$ cat src/rtl/change_pkg.sv
// Shared constants and helpers for the change-event arbiter slice.
package change_pkg;

  localparam int CH_DEFAULT = 4;
  localparam int W_DEFAULT  = 8;
  localparam int MAX_CH     = 16;

  function automatic int onehot_to_idx(input logic [MAX_CH-1:0] oh);
    int idx;
    idx = 0;
    for (int i = 0; i < MAX_CH; i++) begin
      if (oh[i]) idx = i;
    end
    return idx;
  endfunction

endpackage

$ cat src/rtl/change_event_arbiter_rr_arbiter.sv
// Combinational round-robin picker: first set request at or above ptr, wrapping.
module rr_arbiter
  import change_pkg::*;
#(
  parameter int N  = CH_DEFAULT,
  parameter int IW = $clog2(N)
) (
  input  logic [N-1:0]  req,
  input  logic [IW-1:0] ptr,
  output logic [N-1:0]  gnt_onehot,
  output logic [IW-1:0] gnt_idx,
  output logic          any
);

  logic found;

  // Scan offsets from ptr; ptr is always kept below N by the owner.
  always_comb begin
    gnt_onehot = '0;
    found      = 1'b0;
    for (int k = 0; k < N; k++) begin
      for (int j = 0; j < N; j++) begin
        if (!found && req[j] && (j == ((int'(ptr) + k) % N))) begin
          gnt_onehot[j] = 1'b1;
          found         = 1'b1;
        end
      end
    end
  end

  assign any     = |req;
  assign gnt_idx = IW'(onehot_to_idx(MAX_CH'(gnt_onehot)));

endmodule

$ cat src/rtl/change_event_arbiter.sv
// Detects per-channel value changes, queues one event per channel and
// serialises them onto a single valid/ready port in round-robin order.
module change_event_arbiter
  import change_pkg::*;
#(
  parameter int NUM_CH = CH_DEFAULT,
  parameter int WIDTH  = W_DEFAULT,
  parameter int IDX_W  = $clog2(NUM_CH)
) (
  input  logic                    clk,
  input  logic                    rst,
  input  logic [NUM_CH*WIDTH-1:0] sig,
  input  logic [NUM_CH-1:0]       ch_enable,
  output logic                    ev_valid,
  input  logic                    ev_ready,
  output logic [IDX_W-1:0]        ev_ch,
  output logic [WIDTH-1:0]        ev_data,
  output logic [NUM_CH-1:0]       ovf,
  input  logic [NUM_CH-1:0]       ovf_clr
);

  logic [NUM_CH-1:0][WIDTH-1:0] sig_prev_q;
  logic [NUM_CH-1:0][WIDTH-1:0] snapshot_q, snapshot_d;
  logic [NUM_CH-1:0]            pending_q, pending_d;
  logic [NUM_CH-1:0]            ovf_q, ovf_d;
  logic [NUM_CH-1:0]            chg;

  logic                         ev_valid_q, ev_valid_d;
  logic [IDX_W-1:0]             ev_ch_q, ev_ch_d;
  logic [WIDTH-1:0]             ev_data_q, ev_data_d;
  logic [IDX_W-1:0]             rr_ptr_q, rr_ptr_d;

  logic                         slot_accept;
  logic                         grant_fire;
  logic [NUM_CH-1:0]            gnt_onehot;
  logic [IDX_W-1:0]             gnt_idx;
  logic                         gnt_any;

  always_comb begin
    chg = '0;
    for (int i = 0; i < NUM_CH; i++) begin
      chg[i] = ch_enable[i] && (sig[i*WIDTH +: WIDTH] != sig_prev_q[i]);
    end
  end

  // Arbitration sees only already-pending events, never same-cycle changes.
  rr_arbiter #(
    .N  (NUM_CH),
    .IW (IDX_W)
  ) u_rr_arbiter (
    .req        (pending_q),
    .ptr        (rr_ptr_q),
    .gnt_onehot (gnt_onehot),
    .gnt_idx    (gnt_idx),
    .any        (gnt_any)
  );

  assign slot_accept = !ev_valid_q || ev_ready;
  assign grant_fire  = slot_accept && gnt_any;

  // A change on the channel being granted keeps it pending with the new value.
  always_comb begin
    pending_d  = pending_q;
    snapshot_d = snapshot_q;
    ovf_d      = ovf_q;
    for (int i = 0; i < NUM_CH; i++) begin
      if (chg[i]) begin
        pending_d[i]  = 1'b1;
        snapshot_d[i] = sig[i*WIDTH +: WIDTH];
      end else if ((grant_fire && gnt_onehot[i]) || !ch_enable[i]) begin
        pending_d[i]  = 1'b0;
      end

      if (chg[i] && pending_q[i] && !(grant_fire && gnt_onehot[i])) begin
        ovf_d[i] = 1'b1;
      end else if (ovf_clr[i]) begin
        ovf_d[i] = 1'b0;
      end
    end
  end

  always_comb begin
    ev_valid_d = ev_valid_q;
    ev_ch_d    = ev_ch_q;
    ev_data_d  = ev_data_q;
    rr_ptr_d   = rr_ptr_q;
    if (slot_accept) begin
      ev_valid_d = gnt_any;
      if (gnt_any) begin
        ev_ch_d   = gnt_idx;
        ev_data_d = snapshot_q[gnt_idx];
        rr_ptr_d  = (gnt_idx == IDX_W'(NUM_CH - 1)) ? '0 : gnt_idx + IDX_W'(1);
      end
    end
  end

  always_ff @(posedge clk or posedge rst) begin
    if (rst) begin
      sig_prev_q <= '0;
      snapshot_q <= '0;
      pending_q  <= '0;
      ovf_q      <= '0;
      ev_valid_q <= 1'b0;
      ev_ch_q    <= '0;
      ev_data_q  <= '0;
      rr_ptr_q   <= '0;
    end else begin
      sig_prev_q <= sig;
      snapshot_q <= snapshot_d;
      pending_q  <= pending_d;
      ovf_q      <= ovf_d;
      ev_valid_q <= ev_valid_d;
      ev_ch_q    <= ev_ch_d;
      ev_data_q  <= ev_data_d;
      rr_ptr_q   <= rr_ptr_d;
    end
  end

  assign ev_valid = ev_valid_q;
  assign ev_ch    = ev_ch_q;
  assign ev_data  = ev_data_q;
  assign ovf      = ovf_q;

endmodule

$ cat config.mk
export PLATFORM = asap7
export DESIGN_NAME = change_event_arbiter
export DESIGN_NICKNAME = d
export VERILOG_FILES = /design/src/rtl/change_pkg.sv /design/src/rtl/change_event_arbiter_rr_arbiter.sv /design/src/rtl/change_event_arbiter.sv
export SDC_FILE = /design/constraint.sdc
export NUM_CORES = 1
export LEC_CHECK = 0
export BUFFER_PORTS_ARGS = -buffer_cell BUFx2_ASAP7_75t_R
export CAP_MARGIN = 20
export CORE_ASPECT_RATIO = 1.1
export CORE_UTILIZATION = 63
export CORNER = TC
export DETAILED_ROUTE_END_ITERATION = 16
export GPL_ROUTABILITY_DRIVEN = 0
export PLACE_DENSITY_LB_ADDON = 0.08
export SETUP_SLACK_MARGIN = 30.0
export SYNTH_ARGS = -nofsm -noshare
export SYNTH_HDL_FRONTEND = slang
export SYNTH_SLANG_ARGS = --single-unit
$ cat constraint.sdc
# times in ps, capacitances in fF
create_clock -name clk -period 600 [get_ports clk]
set_input_delay 30 -clock clk [delete_from_list [all_inputs] [get_ports clk]]
set_output_delay 30 -clock clk [all_outputs]
set_load 2 [all_outputs]
==> Yosys cells after proc, flatten, opt, wreduce, memory -nomap -nowiden <==
Cells that the tools add are included.
{ "totals": {"regBits": 85, "inputBits": 43, "output_inout_bits": 15, "elab_cells": 191} }
{ "op_classes": {"addsub": 4, "n_lt_le_gt_ge": 1, "n_eq_ne": 17, "mux": 52, "n_bitwise": 3, "n_reduce_logical": 94} }
{ "ops": {"columns": ["op", "count"], "rows": [
  ["logical NOT 32 bit", 4],
  ["logical AND 1 bit", 48],
  ["two-way mux 1 bit", 47],
  ["inequality test 8 bit", 4],
  ["logical NOT 1 bit", 24],
  ["equality test 3 bit, first input constant", 6],
  ["binary-select mux 8 bit (select 2 bit)", 1],
  ["nonzero test 2 bit", 8],
  ["equality test 2 x 3 -> 1 bit, first input constant", 3],
  ["two-way mux 8 bit", 1],
  ["two-way mux 2 bit", 3],
  ["OR reduction 2 bit", 3],
  ["logical OR 1 bit", 5],
  ["adder 2 x 1 -> 2 bit, second input constant", 2],
  ["adder 2 bit, second input constant", 2],
  ["equality test 2 bit, first input constant", 2],
  ["OR reduction 4 bit", 1],
  ["bitwise AND 1 bit, first input constant", 3],
  ["< comparator 2 x 3 -> 1 bit, second input constant", 1],
  ["equality test 1 x 2 -> 1 bit, first input constant", 1],
  ["equality test 2 bit, second input constant", 1],
  ["AND reduction 2 bit", 1]
]} }

==> Logic depth before layout (Yosys ltp) <==
Gate-level depths: netlist of run 1.
{ "depth": {"depth_word": 67, "ltp_mapped": 9, "ltp_nobuf": 6} }

==> Cells and area by module <==
Synthesis of run 1 repeated with hierarchy kept, for this count alone.
{ "unflattened": {"hier_cells": 383, "area_unflattened_um2": 65.887} }
{ "modules_own_cells": {"columns": ["mod", "instances", "cells_per_inst", "area_each_um2", "seq_area_each_um2"], "rows": [
  ["change_event_arbiter", 1, 351, 62.577, 32.222],
  ["rr_arbiter", 1, 32, 3.310, 0.000]
]} }

==> Least setup slack after synthesis of run 1 <==
Ideal clock, no wire load.
{ "synth_timing": {"path_kind": "flip-flop to flip-flop", "startpoint": "register pending_q[0]", "endpoint": "register ev_data_q[0] (netlist: ev_data[0])", "setup_time_ps": 28.5, "t_arrival_ps": 252.2, "required_time_ps": 571.5, "slack_ps": 319.3, "stages_incl_launch_ff": 9, "path_buffers": 2, "path_cell_list": "DFFASRHQNx1 -> INVx1 -> AO21x1 -> AO221x1 -> BUFx6f -> BUFx6f -> AND2x2 -> OA21x2 -> AOI22x1"} }
{ "synth_via": {"elab_chain_len": 65, "elab_cells_between_ends": 80, "cone_classes": "32 x mux; 48 x reduce/logical"} }
{ "synth_rtl": {"columns": ["item", "line_no", "rtl"], "rows": [
  ["start: declaration", "change_event_arbiter.sv:24", "logic [NUM_CH-1:0] pending_q, pending_d;"],
  ["start signal: assignment", "change_event_arbiter.sv:110", "pending_q <= pending_d;"],
  ["logical AND 1 bit", "change_event_arbiter_rr_arbiter.sv:23", "if (!found && req[j] && (j == ((int'(ptr) + k) % N))) begin"],
  ["two-way mux 1 bit", "change_event_arbiter_rr_arbiter.sv:23", null],
  ["logical NOT 1 bit", "change_event_arbiter_rr_arbiter.sv:23", null],
  ["logical AND 1 bit (2 in series)", "change_event_arbiter_rr_arbiter.sv:23", null],
  ["two-way mux 1 bit", "change_event_arbiter_rr_arbiter.sv:23", null],
  ["logical NOT 1 bit", "change_event_arbiter_rr_arbiter.sv:23", null],
  ["logical AND 1 bit (2 in series)", "change_event_arbiter_rr_arbiter.sv:23", null],
  ["two-way mux 1 bit", "change_event_arbiter_rr_arbiter.sv:23", null],
  ["(+45 left out)", null, null],
  ["logical AND 1 bit (2 in series)", "change_event_arbiter_rr_arbiter.sv:23", null],
  ["two-way mux 1 bit", "change_event_arbiter_rr_arbiter.sv:23", null],
  ["logical NOT 1 bit", "change_event_arbiter_rr_arbiter.sv:23", null],
  ["logical AND 1 bit (2 in series)", "change_event_arbiter_rr_arbiter.sv:23", null],
  ["two-way mux 1 bit", "change_event_arbiter_rr_arbiter.sv:23", null],
  ["two-way mux 2 bit", "change_pkg.sv:12", "if (oh[i]) idx = i;"],
  ["binary-select mux 8 bit (select 2 bit)", "change_event_arbiter.sv:91", "ev_data_d = snapshot_q[gnt_idx];"],
  ["two-way mux 8 bit (implied by the code)", "change_event_arbiter.sv:91", null],
  ["end signal: assignment", "change_event_arbiter.sv:114", "ev_data_q <= ev_data_d;"],
  ["end: declaration", "change_event_arbiter.sv:30", "logic [WIDTH-1:0] ev_data_q, ev_data_d;"]
]} }
Parallel ways exist; a longest one is shown, timed or not. The select of a mux whose other input is x is not followed.
A chain may end at the register's enable or synchronous reset.

==> Worst setup path after layout of run 1 <==
{ "layout_timing": {"startpoint": "register rr_ptr_q[1]", "endpoint": "register ev_data_q[6] (netlist: ev_data[6])"} }
{ "layout_via": {"elab_chain_len": 66, "elab_cells_between_ends": 103, "cone_classes": "3 x add/sub; 12 x eq/ne; 32 x mux; 3 x bitwise; 53 x reduce/logical"} }
{ "layout_rtl": {"columns": ["item", "line_no", "rtl"], "rows": [
  ["start: declaration", "change_event_arbiter.sv:31", "logic [IDX_W-1:0] rr_ptr_q, rr_ptr_d;"],
  ["start signal: assignment", "change_event_arbiter.sv:115", "rr_ptr_q <= rr_ptr_d;"],
  ["logical NOT 32 bit", "change_event_arbiter_rr_arbiter.sv:23", null],
  ["logical AND 1 bit", "change_event_arbiter_rr_arbiter.sv:23", null],
  ["two-way mux 1 bit", "change_event_arbiter_rr_arbiter.sv:23", null],
  ["logical NOT 1 bit", "change_event_arbiter_rr_arbiter.sv:23", null],
  ["logical AND 1 bit (2 in series)", "change_event_arbiter_rr_arbiter.sv:23", null],
  ["two-way mux 1 bit", "change_event_arbiter_rr_arbiter.sv:23", null],
  ["logical NOT 1 bit", "change_event_arbiter_rr_arbiter.sv:23", null],
  ["logical AND 1 bit (2 in series)", "change_event_arbiter_rr_arbiter.sv:23", null],
  ["(+46 left out)", null, null],
  ["logical AND 1 bit (2 in series)", "change_event_arbiter_rr_arbiter.sv:23", null],
  ["two-way mux 1 bit", "change_event_arbiter_rr_arbiter.sv:23", null],
  ["logical NOT 1 bit", "change_event_arbiter_rr_arbiter.sv:23", null],
  ["logical AND 1 bit (2 in series)", "change_event_arbiter_rr_arbiter.sv:23", null],
  ["two-way mux 1 bit", "change_event_arbiter_rr_arbiter.sv:23", null],
  ["two-way mux 2 bit *", "change_pkg.sv:12", null],
  ["binary-select mux 8 bit (select 2 bit) *", "change_event_arbiter.sv:91", null],
  ["two-way mux 8 bit (implied by the code) *", "change_event_arbiter.sv:91", null]
]} }
Every way passes the cells marked *; elsewhere a longest branch is shown, timed or not. The select of a mux whose other input is x is not followed.

==> flow_results.org, run 1 <==
** Detailed routing
- Across all layers, the routed design uses a little over 4,000 vias.
- Post-route antenna net violation count :: 0
- Avg Vias per Cell :: 6.194
- Sum of M4 wire segment lengths after detailed routing :: 116 um
- Summed over all layers, the routed wires come to 1155 um.
- Iter 0 DRT Violations :: 104
- Total length of routed M3 wires :: 638 um
- Post-route DRC :: 0
- Drt first pass iters :: 4
- Wire length on M2 :: 359 um
- Routed length per instance :: about 1.7 um

** Logic synthesis
- Summing every instance area after synthesis gives roughly 58 sq um.
- After synthesis, the mean cell area works out to 0.1729 sq um.
- Sequential elements use 55.98% of the synthesized area.
- The most used flip-flop cell after synthesis is DFFASRHQNx1_ASAP7_75t_R.
- Counting distinct cell types in the post-synthesis netlist gives 28.
- After synthesis, the share of flip-flops with an asynchronous set or reset is 100.0%.
- Synthesis Warnings :: 1
- Post-synthesis instance total :: 333
- Register bit count reported by yosys :: 85

** STA
- After layout, the minimum clock period comes to 382.0 ps.
- Dividing the final minimum period by the clock period gives between 60 and 70%.
- Count of pins over their slew limit :: 0
- The worst pin sits at a relative slew slack of 18.86%.
- For the final database, setup skew stands at 7.895 ps.
- Achievable frequency :: roughly 2.6 GHz
- Unrepaired setup endpoints after global routing :: false
- Slew at the pin with the worst max-slew slack :: 259.7 ps
- For the final routed database, the setup TNS stands at 0 ps.
- The number of hold violations in the final report came to 0.
- Setup-violating endpoint count in the final report :: 0

** Pwr
- Internal power :: 0.0002652 W
- Ratio of total power to cell area :: approximately 5300 nW/um^2
- Summed over all nets, the switching power comes to 0.0001374 W.
- The completed layout was analyzed and its total power is 0.0004026 W.
- Per report_power, the clock group accounts for 21.3% of the total.
- Sequential cells account for between 40% and 50% of the total power.
- In this run switching power makes up 34.12% of total power.
- The share of total power dissipated in combinational logic is about a third.
- Static Leakage :: 46.77 nW
- Worst ir drop on vdd :: 1.797 mV

** Final layout
- The sequential cells in the finished layout cover a total of 32.22 sq um.
- Area growth from synthesis to layout :: 31.36%
- 0 antenna diodes ended up in the layout.
- Fill cells in the final layout number 323.
- Once layout is complete, the cells apart from fillers number 661.
- Area taken by multi-input logic gates :: 22.00 sq um
- After routing the design area is ~76 sq um.
- Most frequent cells in the layout :: BUFx2_ASAP7_75t_R (180), DFFASRHQNx1_ASAP7_75t_R (85), TIEHIx1_ASAP7_75t_R (85), OA21x2_ASAP7_75t_R (43), NAND2x1_ASAP7_75t_R (37)
- Most frequent standard cell in the layout excluding fill and tap cells :: BUFx2_ASAP7_75t_R
- Proportion of layout cells with a drive suffix above 1 :: 48.22%
- In the final design database the tool counted 628 nets.

** Hold path
- The min-delay analysis places its worst path in the category input pin to flip-flop.
- The worst hold path passes through 3 cells.

** Clock network
- The clock passes through at most 2 buffers.
- In this run the clock root is driven by a BUFx2_ASAP7_75t_R.
- Gates resized during post-CTS repair numbered 0.
- TritonCTS built the clock tree.
- Clock tree synthesis inserted a total of 9 buffers.
- The later pin in the worst-skew pair is clocked with a latency of approximately 67 ps.
- Reg clk slew, reported paths :: 39 ps
- Number of sinks handled by clock tree synthesis :: 85
- The H-tree generated during clock tree synthesis spans 3 levels.

** Die
- Starting density of the core :: between 60% and 70%
- Height of the chip :: 12.02 um
- The region available for standard cell placement spans 88.18 sq um.
- From left edge to right edge, the die measures around 11 um.
- Row cnt :: 36
- Total die area :: 133.6 sq um
- I/O pin cnt :: 58

** Placed design
- Half-perimeter wire length after placement :: 757.9 um
- During placement, the flow inserted port buffers numbering 57.
- Once placement finished, the instance area stood at ~66 sq um.
- Placed Cells :: 533

** Global routing
- The via count of the first global-routing pass came to 3,980.
- Pin count of the biggest net entering global routing :: 62
- Global routing finished with a remaining overflow of 0.
- Wire length of the first global-routing pass :: 1848 um
- GRT Resource Usage Total :: 10.65%

** Worst setup path
- Along the worst path, the maximum fanout reaches 25.
- STA classifies the critical path endpoint as a flip-flop.
- The worst setup path is launched from a flip-flop.
- Data arrival, critical path :: 444 ps
- For the worst setup path, the data required time is 662 ps.
- The worst register-to-register path has a depth of 5.
- The critical path is of the flip-flop to flip-flop type.

** Flow run
- Max-cap violations :: 0

** Run status
- The run finished with clean final reports.
state kept, by name (all words and copies together) (netlist names):
signal	cells
pending_q	4
snapshot_q	32
rr_ptr_q	2
ovf	4
ev_valid	1
sig_prev_q	32
ev_data	8
ev_ch	2
cell families (layout without fill, tap and decap cells):
group / count (synthesis) / count (layout) / share of synthesized area [%]
buf+inv: 53 / 225 / 5.724
xor+xnor: 32 / 32 / 8.916
other cells: 1 / 85 / 0.07599
flops: 85 / 85 / 55.98
compound gates: 104 / 104 / 19.88
simple gates: 58 / 58 / 9.422
synthesized netlist by cell type (3+ instances only):
cell type | number | share of area [%]
BUFx6f_ASAP7_75t_R | 7 | 1.8
AND2x2_ASAP7_75t_R | 3 | 0.46
OR4x1_ASAP7_75t_R | 3 | 0.53
OR5x1_ASAP7_75t_R | 3 | 0.61
AND4x1_ASAP7_75t_R | 3 | 0.53
NOR2x1_ASAP7_75t_R | 4 | 0.61
AO21x1_ASAP7_75t_R | 22 | 3.3
OA21x2_ASAP7_75t_R | 43 | 7.6
XOR2x2_ASAP7_75t_R | 8 | 2.2
OA211x2_ASAP7_75t_R | 12 | 2.4
OAI21x1_ASAP7_75t_R | 3 | 0.61
INVx1_ASAP7_75t_R | 37 | 2.8
AO22x1_ASAP7_75t_R | 4 | 0.91
XNOR2x2_ASAP7_75t_R | 24 | 6.7
NAND2x1_ASAP7_75t_R | 37 | 5.6
AO221x1_ASAP7_75t_R | 12 | 3.0
DFFASRHQNx1_ASAP7_75t_R | 85 | 56
AOI22x1_ASAP7_75t_R | 5 | 1.3
BUFx2_ASAP7_75t_R | 5 | 0.63
per-stage QoR:
stage | util [%] | hold slack, ps | setup slack [ps]
finish | 85.75 | 8.682 | 218.0
global route | 85.75 | 5.087 | 213.1
CTS | 85.50 | -7.103 | 221.9
detailed placement | 74.88 | 38.84 | 223.8
global placement | 74.88 | 38.64 | 233.2
floorplan | - | 19.62 | 319.3
worst max-delay path: stages, from the launching register on:
cell,delay (ps)
DFFASRHQNx1_ASAP7_75t_R,105
NOR2x1_ASAP7_75t_R,33
OA21x2_ASAP7_75t_R,31
AO221x1_ASAP7_75t_R,100
OA211x2_ASAP7_75t_R,68
AO221x1_ASAP7_75t_R,32
worst paths after layout:
kind | slack [ps] | to | startpoint
max | 218 | ev_data[6] | rr_ptr_q[1]
min | 9 | pending_q[1] | ch_enable[1]
max reg2reg | 218 | ev_data[6] | rr_ptr_q[1]
min reg2reg | 57 | ev_data[0] | ev_data[0]
max in group asynchronous | 433 | ev_data[7] | rst
min in group asynchronous | 23 | sig_prev_q[13] | rst
power by group through the flow:
stage | clock, W | sequential, W | combinational, W
after floorplan | 0 | 0.000181 | 0.000106
after global placement | 0 | 0.000187 | 0.000119
after detailed placement | 0 | 0.000187 | 0.000120
after CTS | 0.0000864 | 0.000182 | 0.000133
after global routing | 0.0000907 | 0.000183 | 0.000140
final | 0.0000859 | 0.000182 | 0.000134
routing by layer:
layer  GRT usage [%]  vias up  share of wire [%]
M5             3.410        0                3.5
M3             23.65      275                 55
M2             21.96     2243                 31
M6                 0        0                  0
M4             2.750       38                 10
M1                 -     1538                  -
M7                 0        -                  0
layout make-up:
cell class	count	share of cell area (%)
clock buffer	12	1.465
clock inverter	3	0.3085
inverter	39	2.314
multi-input combinational	194	29.10
sequential	85	42.61
tap	72	2.777
tie	85	4.917
timing repair buffer	171	16.51
repair_timing:
action                                 CTS  global route
setup buffers                            0             0
endpoints found under the hold margin   73             3
hold buffers                           110             3
(Power assumes the default switching activity.)
==> run 2: changes to the inputs <==
CORE_UTILIZATION = 52   (was 63)
clock period = 320 ps   (was 600 ps; I/O delays follow)
==> run 2 against run 1 <==
  * Cell count up 3.5%
  * Largest cell class unchanged
  * Clock skew down 3.4 ps
  * Largest power group unchanged
  * Non-clock buffer count up 14
  * Critical path type unchanged
==> flow_results.org, run 2 (same netlist as run 1, synthesis figures left out) <==
** Pwr
- Static Leakage :: 49.99 nW (+6.9%)
- The total power per unit cell area came to 10,400 nW/um^2 (+95%).
- Worst ir drop on vdd :: 3.962 mV (+120%)

** Worst setup path
- Number of cells traversed by the worst register-to-register path :: 6 (+1)
- Traced cell by cell, the critical path runs through INVx1 > OA21x2 > AOI22x1 > AND2x2 > OA211x2 > AO221x1.
- Nature of the critical path endpoint :: flip-flop
- Critical Setup Path Class :: flip-flop to flip-flop
- Launch point of the worst reg-to-reg path :: rr_ptr_q[0]
- CP max stage cell :: DFFASRHQNx1_ASAP7_75t_R
- Top fanout value on the critical path :: 8 (-68%)
- End of the worst register-to-register path :: ev_data[6]
- The cell family contributing the most delay on the critical path is compound AO/OA/AOI/OAI gates.
- The worst stage delay on the critical path came to 84 ps (-22 ps).
- Data arrival, critical path :: 343 ps (-101 ps)
- The setup slack of the worst register-to-register path was 35 ps (-183 ps).
- The worst setup path is launched from a flip-flop.
- The number of buffers and inverters on the critical path came to 1 (+1).
- Required time of the critical path :: 379 ps (-283 ps)

** STA
- The hold slack is 0.08624 ps (-8.596 ps).
- Achievable frequency :: 3.514 GHz (+34%)
- Max-slew headroom :: 52.83% (+34 points)
- The portion of the clock cycle consumed by the worst path in the final layout is 88.93% (+25 points).
- The number of endpoints failing setup at the final stage is 0 (unchanged).
- Skew final :: 4.515 ps (-3.379 ps)
- Final-layout setup total negative slack :: 0 ps (unchanged)
- Setup repair after global routing left no endpoint under its margin.
- The final period demand of the worst path came to 284.6 ps (-97.44 ps).
- The count of pins over their slew limit came to 0 (unchanged).
- The number of hold violations in the final report is 0 (unchanged).
- The slew at the pin closest to its max-slew limit was 151.0 ps (-108.7 ps).

** Final layout
- The fraction of layout instances using a drive strength above 1 was 49.83% (+1.6 points).
- Leaving out fill and tap cells, the most frequent cell in the layout is BUFx2_ASAP7_75t_R.
- Most frequent cells in the layout :: BUFx2_ASAP7_75t_R (172), DFFASRHQNx1_ASAP7_75t_R (85), TIEHIx1_ASAP7_75t_R (85), OA21x2_ASAP7_75t_R (43), NAND2x1_ASAP7_75t_R (37)
- The core utilization of the finished layout came to 72.41% (-13 points).
- Final Net Count :: 644 (+2.5%)
- Area growth from synthesis to layout :: 35.71%
- Count of inserted antenna diode cells :: 0 (unchanged)

** Detailed routing
- Post-route antenna net violation count :: 0 (unchanged)
- Drt first pass iters :: 4 (unchanged)
- The via count was 4,163 (+1.7%).
- The number of violations reported at the end of detailed-routing iteration 0 was 139 (+34%).
- Wire length on M2 :: 408 um (+14%)
- The M4 routed wirelength was 115 um (-0.86%).
- The average vias per placed instance is 6.086 (-1.7%).
- The number of remaining DRC errors came to 0 (unchanged).
- The M3 routed wirelength is 572 um (-10%).
- Routed length per instance :: 1.668 um (-4.5%)
- Overall routed net length :: 1141 um (-1.2%)

** Placed design
- The count of buffers from port buffering came to 57 (unchanged).
- The sum of net half-perimeters after detailed placement came to 751.6 um (-0.83%).

** Clock network
- The TritonCTS buffer count was 9 (unchanged).
- TritonCTS built the clock tree.
- Number of buffers on the longest clock path :: 2 (unchanged)
- The clock insertion delay at the later pin of the skew report is 64 ps (-3 ps).
- The clock slew seen by the registers of the worst setup and hold paths came to 25 ps (-14 ps).
- The sink count of the clock tree came to 85 (unchanged).
- CTS H-Tree Depth :: 3 (unchanged)
- Root Buffer Master :: BUFx4_ASAP7_75t_R

** Die
- The area of the die was 156.8 sq um (+17%).
- Starting density of the core :: 53.35% (-12 points)
- The die outline height came to 13.03 um (+8.4%).
- The site row count is 40 (+11%).
- The horizontal extent of the die was 12.03 um (+8.3%).
- I/O pin cnt :: 58 (unchanged)
- Placeable core region :: 107.9 sq um (+22%)

** Global routing
- GRT Resource Usage Total :: 9.377% (-1.3 points)
- The global-route wire length before repair came to 1884 um (+1.9%).
- Pin count of the biggest net entering global routing :: 86 (+39%)
- Total gr overflow :: 0 (unchanged)
- The via count of the first global-routing pass was 3,991 (+0.28%).

** Run status
- Status :: complete, no violations

** Flow run
- Max-cap violations :: 0 (unchanged)

** Hold path
- Worst min-delay path category :: input pin to async pin
## run 2: where the power goes
group | internal, W | switching, W | leakage (nW) | total (W)
registers | 0.000313 | 0.0000229 | 15.6 | 0.000336
clock network | 0.000101 | 0.0000984 | 2.23 | 0.000199
logic | 0.000142 | 0.000135 | 32.2 | 0.000278
## run 2: per-layer routing
metal,share of wire [%],vias to the layer above,global-route usage (%)
M7,0,-,0
M6,0,0,0
M5,3.9,2,3.699
M4,10,45,2.377
M3,50,252,19.61
M2,36,2293,20.43
M1,-,1571,-
## run 2: worst max-delay path by stage
stage	start	end	slack (ps)	cells past startpoint
6_report	rr_ptr_q[0]	ev_data[6]	35	6
2_1_floorplan	pending_q[0]	ev_data[0]	39	8
3_3_place_gp	rr_ptr_q[1]	ev_data[0]	27	7
3_5_place_dp	rr_ptr_q[1]	ev_data[0]	24	7
4_1_cts	sig_prev_q[23]	snapshot_q[22]	31	5
5_1_grt	rr_ptr_q[1]	ev_data[3]	29	8
## run 2: layout make-up
type                            count  area (sq um)
Inverter                           39         1.750
Tie cell                           85         3.718
Fill cell                         545         29.77
Sequential cell                    85         32.22
Tap cell                           80         2.333
Timing Repair Buffer              185         13.98
Multi-Input combinational cell    196         22.37
Clock buffer                       14         1.750
## run 2: through the flow
step / setup slack (ps) / cells / power, W / cell area [sq um]
after floorplan: 39.33 / 417 / 0.0005388 / 61.24
after global placement: 26.62 / 549 / 0.0005830 / 67.08
after detailed placement: 23.61 / 549 / 0.0005861 / 67.08
after CTS: 30.67 / 681 / 0.0008084 / 77.62
after global routing: 28.58 / 684 / 0.0008389 / 78.12
final: 35.41 / 684 / 0.0008126 / 78.12
## run 2: repair_timing
item	CTS	global route
gates resized for setup	2	3
pin swaps	1	1
setup buffers	3	2
endpoints found under the hold margin	158	0
setup endpoints to repair	16	21
hold buffers	114	0
cloned	1	1
## run 2: tightest hold or removal path, delay by kind of cell
| family | cells | cell delay [ps] |
|---|---|---|
| buf+inv | 4 | 87 |
==> run 3: changes to the inputs <==
CORE_ASPECT_RATIO = unset   (was 1.1)
==> run 3 against run 2 <==
  * Cell area grew 4.8%
  * Register-to-register slack worse by 6 ps
  * Clock-buffer cell count up 1
  * Setup slack lost 6.0 ps
  * Maximum frequency fell by 2.0%
  * Die area hardly changed
  * Cell count is 7.0% higher
  * First-iteration DRC count is 43% lower
  * Clock power barely moved
  * Wire length grew 11%
  * Utilization up 3.7 points
  * Critical path type unchanged
  * Global-route usage is 0.55 points higher
  * Largest power group unchanged
==> flow_results.org, run 3 (same netlist as run 1, synthesis figures left out) <==
** Final layout
- Post-route insts no fill :: 732 (+7.0%)
- The footprint of the multi-input gates is 22.45 sq um (+0.39%).
- The net total in the final layout was 694 (+7.8%).
- Count of inserted antenna diode cells :: 0 (unchanged)
- Leaving out fill and tap cells, the most frequent cell in the layout is BUFx2_ASAP7_75t_R.
- Compared with the post-synthesis result, the final layout area differs by 42.17%.
- Most frequent cells in the layout :: BUFx2_ASAP7_75t_R (223), DFFASRHQNx1_ASAP7_75t_R (85), TIEHIx1_ASAP7_75t_R (85), OA21x2_ASAP7_75t_R (43)
- The fraction of layout instances using a drive strength above 1 came to 54.27% (+4.4 points).
- The number of fill cells is 508 (-6.8%).
- The sequential cell area is 32.22 sq um (unchanged).

** Global routing
- The via count of the first global-routing pass is 4,238 (+6.2%).
- Total gr overflow :: 0 (unchanged)
- Pin count of the biggest net entering global routing :: 86 (unchanged)
- Wire length of the first global-routing pass :: 1947 um (+3.3%)
- The global-route usage over all layers came to 9.929% (+0.55 points).

** Clock network
- The deepest clock path buffer count was 2 (unchanged).
- The clock slew seen by the registers of the worst setup and hold paths is 39 ps (+14 ps).
- TritonCTS built the clock tree.
- Number of sinks handled by clock tree synthesis :: 85 (unchanged)
- Latest clock arrival within the worst-skew pair :: 68 ps (+4 ps)
- The TritonCTS buffer count is 9 (unchanged).
- Clock tree synthesis selected as its root buffer the cell BUFx2_ASAP7_75t_R.
- The level count of the clock H-tree came to 3 (unchanged).

** Worst setup path
- Sort of element at the start of the critical path :: flip-flop
- Tracing the worst setup path back leads to its startpoint at rr_ptr_q[1].
- Number of cells traversed by the worst register-to-register path :: 7 (+1)
- Launch point of the worst reg-to-reg path :: rr_ptr_q[1]
- Required time of the critical path :: 369 ps (-10 ps)
- Top fanout value on the critical path :: 9 (+1)
- The worst setup path is of the flip-flop to flip-flop kind.
- Data arrival, critical path :: 340 ps (-4 ps)
- The setup slack of the worst register-to-register path came to 29 ps (-6 ps).
- The worst register-to-register path ends at ev_data[5].
- Nature of the critical path endpoint :: flip-flop
- Following the worst setup path forward leads to its endpoint at ev_data[5].

** Pwr
- Ratio of total power to cell area :: 10,160 nW/um^2 (-2.3%)
- The leakage power of the design was 53.73 nW (+7.5%).
- Worst ir drop on vdd :: 5.501 mV (+39%)

** Die
- Row cnt :: 38 (-5.0%)
- Height of the chip :: 12.52 um (-3.9%)
- The floorplan core area is 107.5 sq um (-0.38%).
- Total die area :: 156.8 sq um (about the same)
- Die width :: 12.52 um (+4.1%)
- Starting density of the core :: 53.55% (+0.20 points)
- The count of pins on the block boundary was 58 (unchanged).

** STA
- Max-slew headroom :: 53.52% (+0.69 points)
- Min cycle time layout :: 290.5 ps (+5.955 ps)
- Achievable frequency :: 3.442 GHz (-2.0%)
- The number of hold violations in the final report came to 0 (unchanged).
- Count of pins over their slew limit :: 0 (unchanged)
- Final-layout setup total negative slack :: 0 ps (unchanged)
- The final clock skew was 6.920 ps (+2.405 ps).
- The portion of the clock cycle consumed by the worst path in the final layout was 90.79% (+1.9 points).
- The slew at the pin closest to its max-slew limit is 148.7 ps (-2.221 ps).
- Setup repair after global routing could not meet its margin everywhere.
- Setup-violating endpoint count in the final report :: 0 (unchanged)

** Detailed routing
- The average wire length per cell after detail routing is 1.723 um (+3.3%).
- The M4 routed wirelength was 139 um (+21%).
- The average vias per placed instance came to 6.085 (about the same).
- The M3 routed wirelength is 635 um (+11%).
- After detailed routing, no signal wire sits above M5.
- Post-route antenna net violation count :: 0 (unchanged)
- Iter 0 DRT Violations :: 79 (-43%)
- Drt first pass iters :: 4 (unchanged)
- The via count came to 4,454 (+7.0%).
- The post-detailed-routing wire length was 1261 um (+11%).
- Wire length on M2 :: 430 um (+5.4%)
- The number of remaining DRC errors came to 0 (unchanged).

** Hold path
- Worst hold path cell count :: 4
- Worst min-delay path category :: input pin to flip-flop

** Flow run
- The number of violations of the max-capacitance limit came to 0 (unchanged).

** Placed design
- Half-perimeter wire length after placement :: 748.7 um (-0.39%)
- Placed Cells :: 547 (-0.36%)
- # port buffers :: 57 (unchanged)

** Run status
- Status :: complete, no violations
run 3: changes by cell type in the layout (fill, tap and decap cells not counted):
cell	change
BUFx2_ASAP7_75t_R	+51
BUFx4_ASAP7_75t_R	-9
BUFx3_ASAP7_75t_R	+8
AO221x1_ASAP7_75t_R	-1
AO221x2_ASAP7_75t_R	+1
BUFx10_ASAP7_75t_R	+1
BUFx6f_ASAP7_75t_R	+1
BUFx8_ASAP7_75t_R	-1
INVx3_ASAP7_75t_R	+1
NAND2x1_ASAP7_75t_R	-1
NAND2x2_ASAP7_75t_R	+1
OR5x1_ASAP7_75t_R	-1
OR5x2_ASAP7_75t_R	+1
run 3: final cells by class:
cell class	count	share of cell area, %
clock inverter	1	0.08908
clock buffer	15	2.102
sequential	85	39.37
tie	85	4.543
timing repair buffer	235	21.61
tap	76	2.708
inverter	39	2.138
multi-input combinational	196	27.44
run 3: per-layer routing:
metal,global-route usage (%),up-vias
M5,4.039,0
M3,20.08,291
M2,21.52,2444
M1,-,1673
M4,3.411,46
M7,0,-
M6,0,0
run 3: worst min-delay path by stage:
stage	from	endpoint	slack (ps)
CTS	sig[16]	sig_prev_q[16]	-22
detailed placement	sig[16]	sig_prev_q[16]	25
global placement	sig[16]	sig_prev_q[16]	25
finish	ch_enable[2]	snapshot_q[16]	6
floorplan	sig[0]	sig_prev_q[0]	6
global route	ch_enable[2]	snapshot_q[20]	2
run 3: worst max-delay path: stages (launching register included):
cell	delay, ps
DFFASRHQNx1_ASAP7_75t_R	87
BUFx3_ASAP7_75t_R	34
AO21x1_ASAP7_75t_R	22
AO221x2_ASAP7_75t_R	42
BUFx6f_ASAP7_75t_R	26
NAND2x1_ASAP7_75t_R	11
OA211x2_ASAP7_75t_R	28
AO221x1_ASAP7_75t_R	20
run 3: through the flow:
| stage | util [%] | setup WS (ps) | total power [W] | area, sq um | hold WS [ps] |
|---|---|---|---|---|---|
| 2_1_floorplan | - | 39.33 | 0.0005388 | 61.24 | 5.624 |
| 3_3_place_gp | 62.52 | 28.03 | 0.0005888 | 67.20 | 24.62 |
| 3_5_place_dp | 62.52 | 22.50 | 0.0005917 | 67.20 | 24.69 |
| 4_1_cts | 73.30 | 28.75 | 0.0008188 | 78.79 | -22.18 |
| 5_1_grt | 76.14 | 25.33 | 0.0008571 | 81.84 | 2.129 |
| 6_report | 76.14 | 29.46 | 0.0008313 | 81.84 | 6.486 |
run 3: what timing repair did:
action | in CTS | in global routing
gates cloned | 3 | 0
gates resized for setup | 4 | 6
setup buffers | 10 | 1
setup endpoints to repair | 21 | 14
hold endpoints to repair | 160 | 114
pin swaps | 3 | 4
hold buffers | 117 | 38
run 3: report_power, final:
group / total [W] / internal (W) / switching [W]
Combinational: 0.000297 / 0.000155 / 0.000142
Clock: 0.000199 / 0.0000950 / 0.000104
Sequential: 0.000336 / 0.000312 / 0.0000240
Total: 0.000831 / 0.000562 / 0.000270
